$ cat src/rtl/wasm_pkg.sv
// -----------------------------------------------------------------------------
// wasm_pkg
// Shared definitions for the WebAssembly constant encoder: opcode bytes for
// the four numeric *.const instructions, the two-bit type code carried on
// in_type, and the encoder FSM state encoding.
// -----------------------------------------------------------------------------
package wasm_pkg;

    localparam logic [7:0] OP_I32_CONST = 8'h41;
    localparam logic [7:0] OP_I64_CONST = 8'h42;
    localparam logic [7:0] OP_F32_CONST = 8'h43;
    localparam logic [7:0] OP_F64_CONST = 8'h44;

    typedef enum logic [1:0] {
        TYPE_I32 = 2'd0,
        TYPE_I64 = 2'd1,
        TYPE_F32 = 2'd2,
        TYPE_F64 = 2'd3
    } const_type_e;

    typedef enum logic [1:0] {
        ST_IDLE    = 2'd0,
        ST_OPCODE  = 2'd1,
        ST_PAYLOAD = 2'd2
    } enc_state_e;

    function automatic logic [7:0] opcode_of(const_type_e t);
        case (t)
            TYPE_I32: opcode_of = OP_I32_CONST;
            TYPE_I64: opcode_of = OP_I64_CONST;
            TYPE_F32: opcode_of = OP_F32_CONST;
            default:  opcode_of = OP_F64_CONST;
        endcase
    endfunction

endpackage

$ cat src/rtl/sleb128_step.sv
// -----------------------------------------------------------------------------
// sleb128_step
// One combinational step of signed LEB128 encoding. Takes the remaining
// (two's complement) value and produces the byte to emit, the value left over
// after an arithmetic shift by 7, and whether this byte terminates the code.
//   i_v      [63:0]  remaining value
//   o_byte   [7:0]   encoded byte (bit 7 = continuation flag)
//   o_v_next [63:0]  i_v >>> 7
//   o_last           this byte is the final one
// -----------------------------------------------------------------------------
module sleb128_step (
    input  logic [63:0] i_v,
    output logic [7:0]  o_byte,
    output logic [63:0] o_v_next,
    output logic        o_last
);

    logic [6:0] w_bits;

    assign w_bits   = i_v[6:0];
    assign o_v_next = 64'($signed(i_v) >>> 7);
    // The remaining value is fully described by the sign bit (bit 6) of this
    // group once everything above it is pure sign extension of that bit.
    assign o_last   = ((o_v_next == 64'd0) && !w_bits[6]) ||
                      ((o_v_next == {64{1'b1}}) && w_bits[6]);
    assign o_byte   = {~o_last, w_bits};

endmodule

$ cat src/rtl/wasm_const_encoder.sv
// -----------------------------------------------------------------------------
// wasm_const_encoder
// Serialises one WebAssembly numeric constant into bytecode: optional opcode
// byte followed by the immediate (signed LEB128 for i32/i64, little-endian
// raw bits for f32/f64).
//   clk        clock
//   reset      synchronous active-low reset
//   in_valid   constant request valid
//   in_ready   encoder idle; request taken on in_valid & in_ready
//   in_type    0=i32 1=i64 2=f32 3=f64
//   in_value   raw bits (i32/f32 use [31:0])
//   out_valid  out_data holds a byte
//   out_ready  downstream takes byte on out_valid & out_ready
//   out_data   bytecode byte
//   out_last   final byte of current constant
// Parameter EMIT_OPCODE: 1 emits opcode first, 0 emits immediate only.
// -----------------------------------------------------------------------------
module wasm_const_encoder
    import wasm_pkg::*;
#(
    parameter bit EMIT_OPCODE = 1'b1
) (
    input  logic        clk,
    input  logic        reset,
    input  logic        in_valid,
    output logic        in_ready,
    input  logic [1:0]  in_type,
    input  logic [63:0] in_value,
    output logic        out_valid,
    input  logic        out_ready,
    output logic [7:0]  out_data,
    output logic        out_last
);

    enc_state_e  r_state;
    const_type_e r_type;
    logic [63:0] r_val;      // value still to be emitted after the current byte
    logic [3:0]  r_cnt;      // index of the next payload byte
    logic        r_out_valid;
    logic [7:0]  r_out_data;
    logic        r_out_last;

    logic        w_idle;
    const_type_e w_type;
    logic [3:0]  w_cnt;
    logic [63:0] w_src;
    logic [7:0]  w_byte;
    logic [63:0] w_next;
    logic        w_last;
    logic [7:0]  w_leb_byte;
    logic [63:0] w_leb_next;
    logic        w_leb_last;

    assign w_idle    = (r_state == ST_IDLE);
    // Gated by reset directly so the encoder never advertises readiness while
    // held in reset, and does so from the very first cycle after release.
    assign in_ready  = reset && w_idle;
    assign out_valid = r_out_valid;
    assign out_data  = r_out_data;
    assign out_last  = r_out_last;

    // In IDLE the next-byte logic looks straight at the request so that the
    // opcode-less variant can emit its first payload byte on the accept edge.
    // NOTE: every output of a combinational block gets a default first, so no
    // path through the case statements can leave a latch behind.
    always_comb begin
        w_type = r_type;
        w_cnt  = r_cnt;
        w_src  = r_val;
        if (w_idle) begin
            w_type = const_type_e'(in_type);
            w_cnt  = 4'd0;
            case (const_type_e'(in_type))
                TYPE_I32: w_src = {{32{in_value[31]}}, in_value[31:0]};
                TYPE_F32: w_src = {32'd0, in_value[31:0]};
                default:  w_src = in_value;
            endcase
        end
    end

    sleb128_step u_leb (
        .i_v      (w_src),
        .o_byte   (w_leb_byte),
        .o_v_next (w_leb_next),
        .o_last   (w_leb_last)
    );

    always_comb begin
        w_byte = w_leb_byte;
        w_next = w_leb_next;
        w_last = w_leb_last;
        if (w_type == TYPE_F32 || w_type == TYPE_F64) begin
            w_byte = w_src[7:0];
            w_next = {8'd0, w_src[63:8]};
            w_last = (w_type == TYPE_F32) ? (w_cnt == 4'd3) : (w_cnt == 4'd7);
        end
    end

    // NOTE: state is updated with non-blocking assignments only, so every
    // right-hand side below sees the pre-edge values regardless of order.
    always_ff @(posedge clk) begin
        if (!reset) begin
            // NOTE: only control state is reset; r_type/r_val/r_cnt are always
            // loaded on accept before they are ever used.
            r_state     <= ST_IDLE;
            r_out_valid <= 1'b0;
            r_out_data  <= 8'd0;
            r_out_last  <= 1'b0;
        end else begin
            case (r_state)
                ST_IDLE: begin
                    if (in_valid) begin
                        r_type      <= const_type_e'(in_type);
                        r_out_valid <= 1'b1;
                        if (EMIT_OPCODE) begin
                            r_state    <= ST_OPCODE;
                            r_out_data <= opcode_of(const_type_e'(in_type));
                            r_out_last <= 1'b0;
                            r_val      <= w_src;
                            r_cnt      <= 4'd0;
                        end else begin
                            r_state    <= ST_PAYLOAD;
                            r_out_data <= w_byte;
                            r_out_last <= w_last;
                            r_val      <= w_next;
                            r_cnt      <= 4'd1;
                        end
                    end
                end
                ST_OPCODE: begin
                    if (out_ready) begin
                        r_state    <= ST_PAYLOAD;
                        r_out_data <= w_byte;
                        r_out_last <= w_last;
                        r_val      <= w_next;
                        r_cnt      <= w_cnt + 4'd1;
                    end
                end
                ST_PAYLOAD: begin
                    if (out_ready) begin
                        if (r_out_last) begin
                            r_state     <= ST_IDLE;
                            r_out_valid <= 1'b0;
                            r_out_last  <= 1'b0;
                        end else begin
                            r_out_data <= w_byte;
                            r_out_last <= w_last;
                            r_val      <= w_next;
                            r_cnt      <= w_cnt + 4'd1;
                        end
                    end
                end
                default: begin
                    r_state     <= ST_IDLE;
                    r_out_valid <= 1'b0;
                    r_out_last  <= 1'b0;
                end
            endcase
        end
    end

endmodule

$ cat config.mk
export PLATFORM = ihp-sg13g2
export DESIGN_NAME = wasm_const_encoder
export DESIGN_NICKNAME = d
export VERILOG_FILES = /design/src/rtl/wasm_pkg.sv /design/src/rtl/sleb128_step.sv /design/src/rtl/wasm_const_encoder.sv
export SDC_FILE = /design/constraint.sdc
export NUM_CORES = 1
export LEC_CHECK = 0
export BUFFER_PORTS_ARGS = -buffer_cell sg13g2_buf_2
export CORE_MARGIN = 35
export CORE_UTILIZATION = 65
export DETAILED_ROUTE_END_ITERATION = 16
export PLACE_DENSITY_LB_ADDON = 0.3
export SYNTH_ARGS = -nofsm -noshare
export SYNTH_HDL_FRONTEND = slang
export SYNTH_SLANG_ARGS = --single-unit
$ cat constraint.sdc
create_clock -name clk -period 2.5 [get_ports clk]
set_clock_uncertainty 0.1 [all_clocks]
set_input_delay 0.5 -clock clk [delete_from_list [all_inputs] [get_ports clk]]
set_output_delay 0.5 -clock clk [all_outputs]
set_load 0.03 [all_outputs]
==> reports/qor.txt, run 1 <==
====================================================================================
Distinct cell type count after synthesis                                          37
Pin count of the biggest net entering global routing                              17
Total clock buffers created by CTS                                                17
Worst-case clock buffer depth                                                      2
DR iter-0 viols                                                                  602
MaxCap Viol Count                                                                  0
Antenna Violating Nets Remaining                                                   0
Fill cell total of the finished layout                                           794
Horizontal die dimension                                                      202 um
Failing checks                                                          fanout limit
IO Port Bufs                                                                      80
Achievable frequency                                                         501 MHz
Number of instances in the synthesized netlist                                   765
Class of the tightest hold or removal check                             flip-flop to flip-flop
Worst hold margin                                                           0.195 ns
Main synth FF type                                                      sg13g2_dfrbpq_1
Proportion of synthesized area in mux cells                                    12.2%
Later-pin clock latency in the skew report                                   0.34 ns
Post-synthesis average cell area                                            14.8 um2
Setup TNS                                                                       0 ns
Number of warnings reported in the yosys synthesis log                             1
Final nets                                                                      1029
Static leakage                                                                322 nW
Total number of vias                                                            6806
Fraction of the mapped netlist area in compound gates                          21.6%
Max_slew headroom                                                              83.6%
Final routed wire length divided by cell count                               30.6 um
Setup repair after global routing missed its margin                               no
Actual slew at the worst max-slew pin                                       0.411 ns
Leftover overflow at the end of global routing                                     0
Post-CTS setup-driven buffer insertion count                                       0
Synth-to-layout area growth                                                    13.7%
Floorplan core area                                                        17000 um2
Layout cell share with drive strength beyond 1                                 12.0%
H-tree level count                                                                 4
Data arrival time of the worst path                                          2.10 ns
Initial cell density of the core                                               66.8%
Number of vias per cell after detailed routing                                  7.01
Area contributors post-synth                                            sg13g2_dfrbpq_1, sg13g2_mux2_1, sg13g2_o21ai_1
Sinks on Clock Net                                                                82
Required time at the endpoint of the critical path                           2.60 ns
Most area-hungry cell type in the Yosys netlist                         sg13g2_dfrbpq_1
Vias in the first global route                                                  6440
Final hold viol count                                                              0
Synthesized flop and latch total                                                  82
Wire length of the first global-routing pass                                 45.0 mm
Number of well taps                                                                0
Max IR drop VDD                                                              9.63 mV
Clk pin slew, worst setup/hold paths                                         0.04 ns
Largest family of logic cells by synthesized area                       compound AO/OA/AOI/OAI gates
Largest fanout on the critical path                                                8
Power density over cell area                                              365 nW/um2
Part of the cycle the worst path needs                                         79.9%
TritonCTS clock tree                                                           built
Root buffer cell                                                        sg13g2_buf_4
Total iterations of the first detailed-routing run                                 5
Post-synthesis sequential area ratio                                           35.4%
Element type at the critical path end                                      flip-flop
Initial antenna violation count                                                    0
Startpoint types                                                           flip-flop
All-layer global routing usage                                                 9.34%
Die Ht                                                                        202 um
I/O pin total                                                                     81
Post-CTS Hold Fix Bufs                                                             0
Placement row count                                                               34
Multi-input gate area                                                       6330 um2
Weighted congestion at the end of routability-driven global placement          0.589
Total area of sequential cells                                              4020 um2
DRC Markers                                                                        0
Clock period minus worst slack                                               2.00 ns
Critical setup path kind                                                flip-flop to flip-flop
Max-fanout violation count                                                         1
Antenna Diode Count                                                                0
Cell area after synthesis                                                  11300 um2
Number of instances resized during post-cts repair                                 0
Result of the run                                                       finished with violations
Final count of negative-setup-slack endpoints                                      0
Fraction of synthesized cell area in xor and xnor cells                       0.640%
Total Routed Length                                                          29.7 mm
Half-perimeter wire length of the detailed placement result                  23.7 mm
Simple-gate portion of the synthesized area                                    21.4%
Area fraction of the dominant cell type after synthesis                        35.4%
Die Outline Area                                                           40800 um2
Max-slew violation count                                                           0
====================================================================================
==> worst max-delay path, cell delays in order, from the launching register on <==
cell and delay [ns]:
sg13g2_dfrbpq_1 0.26, sg13g2_nor2_2 0.17, sg13g2_buf_1 0.21, sg13g2_buf_1 0.20, sg13g2_buf_1 0.21, sg13g2_mux2_1 0.23, sg13g2_or4_1 0.19, sg13g2_nor4_2 0.13
sg13g2_nor3_1 0.07, sg13g2_o21ai_1 0.10
==> cells by family after synthesis <==
group                     count (synthesis)
and+or+nand+nor                         274
AOI/OAI and AO/OA                       242
buffers and inverters                    87
DFF                                      82
muxes                                    74
xor gates and xnor gates                  5
other                                     1
==> cells in the mapped netlist (3+ instances only) <==
cell	number
sg13g2_xnor2_1	3
sg13g2_and2_1	28
sg13g2_nor2_1	28
sg13g2_mux2_1	72
sg13g2_buf_2	22
sg13g2_inv_1	13
sg13g2_buf_1	25
sg13g2_nor2b_1	15
sg13g2_nand3_1	12
sg13g2_nand4_1	30
sg13g2_nor4_1	27
sg13g2_a21o_1	14
sg13g2_nand2_1	100
sg13g2_a22oi_1	33
sg13g2_a221oi_1	22
sg13g2_nor2_2	3
sg13g2_or4_1	6
sg13g2_buf_8	9
sg13g2_dfrbpq_1	82
sg13g2_buf_4	15
sg13g2_or2_1	5
sg13g2_a21oi_2	4
sg13g2_o21ai_1	91
sg13g2_a21oi_1	78
sg13g2_nor3_1	11
==> power by group <==
part	switching, W	internal, W
sequential	0.000306	0.00228
combinational	0.000698	0.000534
clock	0.000387	0.000500
==> layer usage <==
metal	share of wire [%]	global-route usage [%]	up-vias	wire length (um)
Metal3	42	13.9	473	12500
Metal5	0.081	0	-	24
Metal2	47	24.2	3142	14000
Metal4	11	0.430	8	3190
Metal1	-	-	3183	-
==> cells in the final DEF (no fill, tap or decap), drive strengths merged, types with 17 or more instances in the layout <==
cell type / count
buf: 184
nand2: 101
o21ai: 91
dfrbpq: 82
tiehi: 82
a21oi: 82
mux2: 72
a22oi: 33
nor2: 31
nand4: 30
and2: 28
inv: 28
nor4: 28
a221oi: 22
nor2b: 17
==> metrics by stage <==
step | util (%) | instance area, um2 | total power [W] | setup slack [ns] | std cells
floorplan | - | 11900 | 0.00341 | 0.869 | 846
global placement | 73.2 | 12400 | 0.00373 | 0.391 | 940
detailed placement | 73.2 | 12400 | 0.00379 | 0.364 | 940
CTS | 76.0 | 12900 | 0.00468 | 0.517 | 971
global route | 76.0 | 12900 | 0.00490 | 0.363 | 971
finish | 76.0 | 12900 | 0.00471 | 0.502 | 971
==> sequential cells by signal (all words and copies together), names as in the netlist <==
name,count
out_data,8
r_cnt,4
r_state,2
r_type,2
out_valid,1
r_val,64
out_last,1
==> path summary, 6_finish.rpt <==
kind / startpoint / end / slack (ns) / cells past startpoint
worst max-delay path: r_state[0] / out_last / 0.50 / 9
worst min register to register: r_val[5] / r_val[5] / 0.19 / 2
worst min-delay path: r_val[5] / r_val[5] / 0.19 / 2
worst max register to register: r_state[0] / out_last / 0.50 / 9
==> layout make-up <==
class                      count  area share (%)
tie                           82            4.62
clock buffer                  17            3.04
timing repair buffer         167            10.8
inverter                      14           0.605
sequential                    82            31.2
multi-input combinational    595            49.1
clock inverter                14           0.591
Note: power is estimated with default switching activity, not from simulation.
==> run 2, diff against run 1 <==
ABC_AREA = 1   (was default)
CORE_UTILIZATION = 60   (was 65)
clock period = 2 ns   (was 2.5 ns; I/O delays follow)
==> reports/qor.txt, run 2 <==
====================================================================================
Half-perimeter wire length of the detailed placement result                  20.8 mm
Largest family of logic cells by synthesized area                       simple AND/OR/NAND/NOR gates
Clock period minus worst slack                                               1.91 ns
Flip-flop count of the largest register, all copies and words added               64
Total Routed Length                                                          25.9 mm
Final nets                                                                      1232
Failing checks                                                          fanout limit
Launch point of the critical path                                         r_state[1]
Actual slew at the worst max-slew pin                                       0.369 ns
Part of the cycle the worst path needs                                         95.5%
Leftover overflow at the end of global routing                                     0
Final hold viol count                                                              0
Post-synthesis sequential area ratio                                           36.4%
H-tree level count                                                                 4
TritonCTS clock tree                                                           built
Minimum setup slack after placement                                       -0.0359 ns
Worst Setup EP                                                              out_last
Post-synth top cells                                                    sg13g2_nand2_1, sg13g2_nor2_1, sg13g2_a21oi_1
Die Outline Area                                                           42300 um2
Slowest cell delay on critical path                                          0.22 ns
Synthesized flop and latch total                                                  82
Number of well taps                                                                0
Class of the tightest hold or removal check                             input pin to flip-flop
Proportion of synthesized area in mux cells                                   0.164%
Floorplan core area                                                        17900 um2
Cell area after synthesis                                                  11100 um2
Simple-gate portion of the synthesized area                                    34.7%
Max-fanout violation count                                                         1
Number of warnings reported in the yosys synthesis log                             1
Initial antenna violation count                                                    0
Commonest non-fill, non-tap cell in the layout                          sg13g2_nand2_1
Metal4 wire length                                                           1.29 mm
Clk pin slew, worst setup/hold paths                                         0.03 ns
Final count of negative-setup-slack endpoints                                      0
Multi-input gate area                                                       5780 um2
Fraction of synthesized cell area in xor and xnor cells                       0.131%
Sinks on Clock Net                                                                82
Max_slew headroom                                                              85.3%
Total clock buffers created by CTS                                                17
Startpoint types                                                           flip-flop
Area contributors post-synth                                            sg13g2_dfrbpq_1, sg13g2_nand2_1, sg13g2_a21oi_1
IO Port Bufs                                                                      80
Root buffer cell                                                        sg13g2_buf_4
Horizontal die dimension                                                      206 um
Smallest setup slack after layout                                          0.0907 ns
Largest fanout on the critical path                                                8
Highest routed metal layer                                                    Metal5
Fill cell total of the finished layout                                           927
Post-CTS Hold Fix Bufs                                                             0
Crit-path cells                                                         nor2_2, buf_8, buf_2, buf_4, nand3_1, nand3_1, nand2_1, nor2_1, nand2_1, nor2_1, nand3_1, nand3_1, nand2_1, a21oi_1
Total area of sequential cells                                              4020 um2
Area fraction of the dominant cell type after synthesis                        36.4%
Required time at the endpoint of the critical path                           2.11 ns
FF-to-FF End                                                                out_last
Antenna Diode Count                                                                0
Result of the run                                                       finished with violations
Top cell by count, worst path                                           sg13g2_nand3_1
Slowest stage cell, crit path                                           sg13g2_dfrbpq_1
Main synth FF type                                                      sg13g2_dfrbpq_1
Number of instances in the synthesized netlist                                   932
Antenna Violating Nets Remaining                                                   0
DR iter-0 viols                                                                  471
DRC Markers                                                                        0
Reg-to-reg critical path startpoint                                       r_state[1]
Total iterations of the first detailed-routing run                                 5
Critical setup path kind                                                flip-flop to flip-flop
Max IR drop VDD                                                              8.05 mV
Metal2 wire length                                                           13.0 mm
Metal3 wire len                                                              11.5 mm
Total number of vias                                                            6741
Element type at the critical path end                                      flip-flop
Top reg by flops                                                               r_val
Most area-hungry cell type in the Yosys netlist                         sg13g2_dfrbpq_1
Layout cell share with drive strength beyond 1                                 11.8%
Data arrival time of the worst path                                          2.02 ns
Later-pin clock latency in the skew report                                   0.34 ns
Initial cell density of the core                                               61.7%
Die Ht                                                                        206 um
Most used cells in the layout excluding fill and tap cells              sg13g2_nand2_1, sg13g2_nor2_1, sg13g2_inv_1
Cell count of the worst reg-to-reg path                                           14
I/O pin total                                                                     81
All-layer global routing usage                                                 8.05%
Most repeated cell in the gate-level netlist after synthesis            sg13g2_nand2_1
Placement row count                                                               35
Synth-to-layout area growth                                                    18.6%
MaxCap Viol Count                                                                  0
Pin count of the biggest net entering global routing                              17
Worst reg-to-reg setup slack                                                 0.09 ns
Weighted congestion at the end of routability-driven global placement          0.499
Fraction of the mapped netlist area in compound gates                          17.3%
Static leakage                                                                358 nW
Vias in the first global route                                                  6617
Post-synthesis average cell area                                            11.9 um2
Worst hold margin                                                           0.178 ns
Worst-case clock buffer depth                                                      2
Achievable frequency                                                         524 MHz
Max-slew violation count                                                           0
Wire length of the first global-routing pass                                 40.4 mm
Setup repair after global routing missed its margin                              yes
Final routed wire length divided by cell count                               22.1 um
Power density over cell area                                              449 nW/um2
Distinct cell type count after synthesis                                          28
Number of vias per cell after detailed routing                                  5.74
====================================================================================
## run 2: layout make-up
class,count,share of cell area (%)
clock buffers,17,2.99
clock inverters,14,0.581
inverters,97,4.15
multi-input cells,686,44.1
flip-flops and latches,82,30.6
tie cells,82,4.54
repair buffers,196,13.0
## run 2: timing repair
item,4_1_cts,5_1_grt
setup buffers,0,7
endpoints found under the setup margin,2,9
cloned,0,0
pin swaps,1,6
gates resized for setup,1,15
## run 2: per-stage QoR
step / instances / setup TNS [ns] / util (%) / total power, W / instance area, um2
floorplan: 1013 / 0 / - / 0.00425 / 11600
global placement: 1136 / 0 / 70.0 / 0.00467 / 12500
detailed placement: 1136 / -0.0705 / 70.0 / 0.00472 / 12500
CTS: 1167 / 0 / 72.6 / 0.00584 / 13000
global route: 1174 / -0.0851 / 73.2 / 0.00620 / 13100
finish: 1174 / 0 / 73.2 / 0.00589 / 13100
## run 2: worst min-delay path by stage
stage                         start           to  slack (ns)  depth (start not counted)
final                         reset  out_data[7]        0.18                          3
after global routing          reset  out_data[2]        0.15                          3
after CTS                     reset  out_data[2]        0.15                          3
after detailed placement  r_val[34]    r_val[34]        0.19                          2
after global placement    r_val[35]    r_val[35]        0.18                          2
after floorplan           r_val[34]    r_val[34]        0.17                          2
## run 2: layer usage
| metal | vias up | global-route usage (%) |
|---|---|---|
| Metal1 | 3485 | - |
| Metal2 | 3008 | 19.7 |
| Metal3 | 241 | 13.2 |
| Metal4 | 7 | 0 |
| Metal5 | - | 0 |
## run 2: cell families (layout without fill, tap and decap cells)
family | count (synthesis) | after routing
mux | 1 | 1
other cells | 1 | 82
xor+xnor | 1 | 1
simple gates | 482 | 482
compound gates | 202 | 202
flops | 82 | 82
buf+inv | 163 | 324
## run 2: critical path, delay by kind of cell (launching register included)
kind | cells | cell delay, ns
AND/OR/NAND/NOR | 10 | 1.04
buffers and inverters | 3 | 0.38
flip-flops | 1 | 0.22
AO/OA/AOI/OAI | 1 | 0.06
## run 2: where the power goes
part / switching, W / internal [W]
logic: 0.00110 / 0.000659
registers: 0.000160 / 0.00286
clock network: 0.000489 / 0.000624
total: 0.00175 / 0.00414
==> run 3, diff against run 2 <==
CORE_UTILIZATION = 30   (was 60)
==> reports/qor.txt, run 3 (synthesis gave the netlist of run 2 again) <==
====================================================================================
Largest fanout on the critical path                                                8
Top cell by count, worst path                                           sg13g2_buf_1
Weighted congestion at the end of routability-driven global placement          0.481
Pin count of the biggest net entering global routing                              17
Endpoint of the worst hold path                                            r_val[35]
Placement row count                                                               50
Horizontal die dimension                                                      262 um
Total number of vias                                                            6648
Antenna Diode Count                                                                0
Final nets                                                                      1295
Number of well taps                                                                0
TritonCTS clock tree                                                           built
Static leakage                                                               1430 nW
Leftover overflow at the end of global routing                                     0
Vias in the first global route                                                  6804
Synth-to-layout area growth                                                    27.1%
Setup repair after global routing missed its margin                              yes
FF-to-FF End                                                               r_val[26]
Smallest setup slack after layout                                           0.175 ns
IO Port Bufs                                                                      80
Metal3 wire len                                                              12.4 mm
Total Routed Length                                                          28.8 mm
Achievable frequency                                                         548 MHz
Final count of negative-setup-slack endpoints                                      0
Minimum setup slack after placement                                       -0.0287 ns
H-tree level count                                                                 4
Commonest non-fill, non-tap cell in the layout                          sg13g2_nand2_1
Worst hold margin                                                           0.191 ns
DR iter-0 viols                                                                  253
Die Ht                                                                        262 um
Later-pin clock latency in the skew report                                   0.31 ns
Failing checks                                                          fanout limit
Element type at the critical path end                                      flip-flop
Die Outline Area                                                           68600 um2
Flip-flop count of the largest register, all copies and words added               64
I/O pin total                                                                     81
Layout cell share with drive strength beyond 1                                 12.0%
Top reg by flops                                                               r_val
Number of vias per cell after detailed routing                                  5.37
Worst-case clock buffer depth                                                      2
Total iterations of the first detailed-routing run                                 5
Max IR drop VDD                                                              10.0 mV
Sinks on Clock Net                                                                82
DRC Markers                                                                        0
Data arrival time of the worst path                                          1.90 ns
Number of cells on the worst hold path                                             2
Clk pin slew, worst setup/hold paths                                         0.03 ns
Max-fanout violation count                                                         1
Max_slew headroom                                                              89.7%
Half-perimeter wire length of the detailed placement result                  23.8 mm
Initial cell density of the core                                               30.5%
Startpoint types                                                           flip-flop
Most used cells in the layout excluding fill and tap cells              sg13g2_nand2_1, sg13g2_buf_1, sg13g2_nor2_1
Crit-path cells                                                         nor2_2, buf_4, buf_8, nand3_1, buf_4, buf_2, nand3_1, buf_1, buf_1, buf_1, buf_1, buf_1, buf_1, inv_1, a21oi_1, nand2_1, a22oi_1
Slowest stage cell, crit path                                           sg13g2_dfrbpq_1
Part of the cycle the worst path needs                                         91.2%
Metal2 wire length                                                           15.6 mm
Critical setup path kind                                                flip-flop to flip-flop
Max-slew violation count                                                           0
All-layer global routing usage                                                 5.51%
Actual slew at the worst max-slew pin                                       0.259 ns
Slowest cell delay on critical path                                          0.18 ns
Antenna Violating Nets Remaining                                                   0
Metal4 wire length                                                            811 um
Cell count of the worst reg-to-reg path                                           17
Final hold viol count                                                              0
Worst reg-to-reg setup slack                                                 0.18 ns
Class of the tightest hold or removal check                             flip-flop to flip-flop
Final routed wire length divided by cell count                               23.3 um
Required time at the endpoint of the critical path                           2.08 ns
Start point of the worst hold path                                         r_val[35]
Wire length of the first global-routing pass                                 43.5 mm
Result of the run                                                       finished with violations
Clock period minus worst slack                                               1.82 ns
Floorplan core area                                                        36200 um2
MaxCap Viol Count                                                                  0
Post-layout util                                                               38.8%
Root buffer cell                                                        sg13g2_buf_8
Reg-to-reg critical path startpoint                                       r_state[1]
Post-CTS Hold Fix Bufs                                                             0
Total clock buffers created by CTS                                                17
Power density over cell area                                              477 nW/um2
Initial antenna violation count                                                    0
====================================================================================
## run 3: worst max-delay path by stage
stage / from / end / slack (ns) / cells past startpoint
after floorplan: in_type[0] / out_data[7] / 0.34 / 16
after global placement: in_type[0] / out_data[7] / -0.03 / 14
after detailed placement: in_type[0] / out_data[7] / -0.03 / 14
after CTS: r_state[1] / out_data[7] / 0.08 / 15
after global routing: r_state[1] / r_val[26] / -0.02 / 17
final: r_state[1] / r_val[26] / 0.18 / 17
## run 3: worst max-delay path, delay by kind of cell, from the launching register on
kind / cells / cell delay, ns
AOI/OAI and AO/OA: 2 / 0.16
buffers and inverters: 11 / 0.96
DFF: 1 / 0.18
and+or+nand+nor: 4 / 0.31
## run 3: stage by stage
stage	power (W)	instances	cell area [um2]	TNS, ns
floorplan	0.00425	1013	11600	0
global placement	0.00487	1199	13100	-0.0446
detailed placement	0.00489	1199	13100	-0.0496
CTS	0.00673	1232	14000	0
global route	0.00710	1237	14000	-0.0358
finish	0.00670	1237	14000	0
## run 3: routing by layer
layer,track usage (%),up-vias,part of all wire [%]
Metal1,-,3609,-
Metal2,13.7,2923,54
Metal3,8.81,116,43
Metal4,0.0247,0,2.8
Metal5,0,-,0
## run 3: cell type report
cell class	instances	area (um2)
multi-input combinational	686	5790
timing repair buffer	259	2270
clock inverter	14	76.2
inverter	97	544
sequential	82	4020
fill	2435	22200
tie	82	595
clock buffer	17	749
## run 3: what timing repair did
| action | CTS | global route |
|---|---|---|
| setup endpoints to repair | 2 | 11 |
| pin swaps | 1 | 0 |
| gates resized for setup | 0 | 8 |
| setup buffers | 2 | 5 |
## run 3: report_power, final
part	switching [W]	total (W)	internal (W)
registers	0.000153	0.00301	0.00286
clock network	0.000584	0.00180	0.00122
logic	0.00113	0.00189	0.000754
total	0.00187	0.00670	0.00483
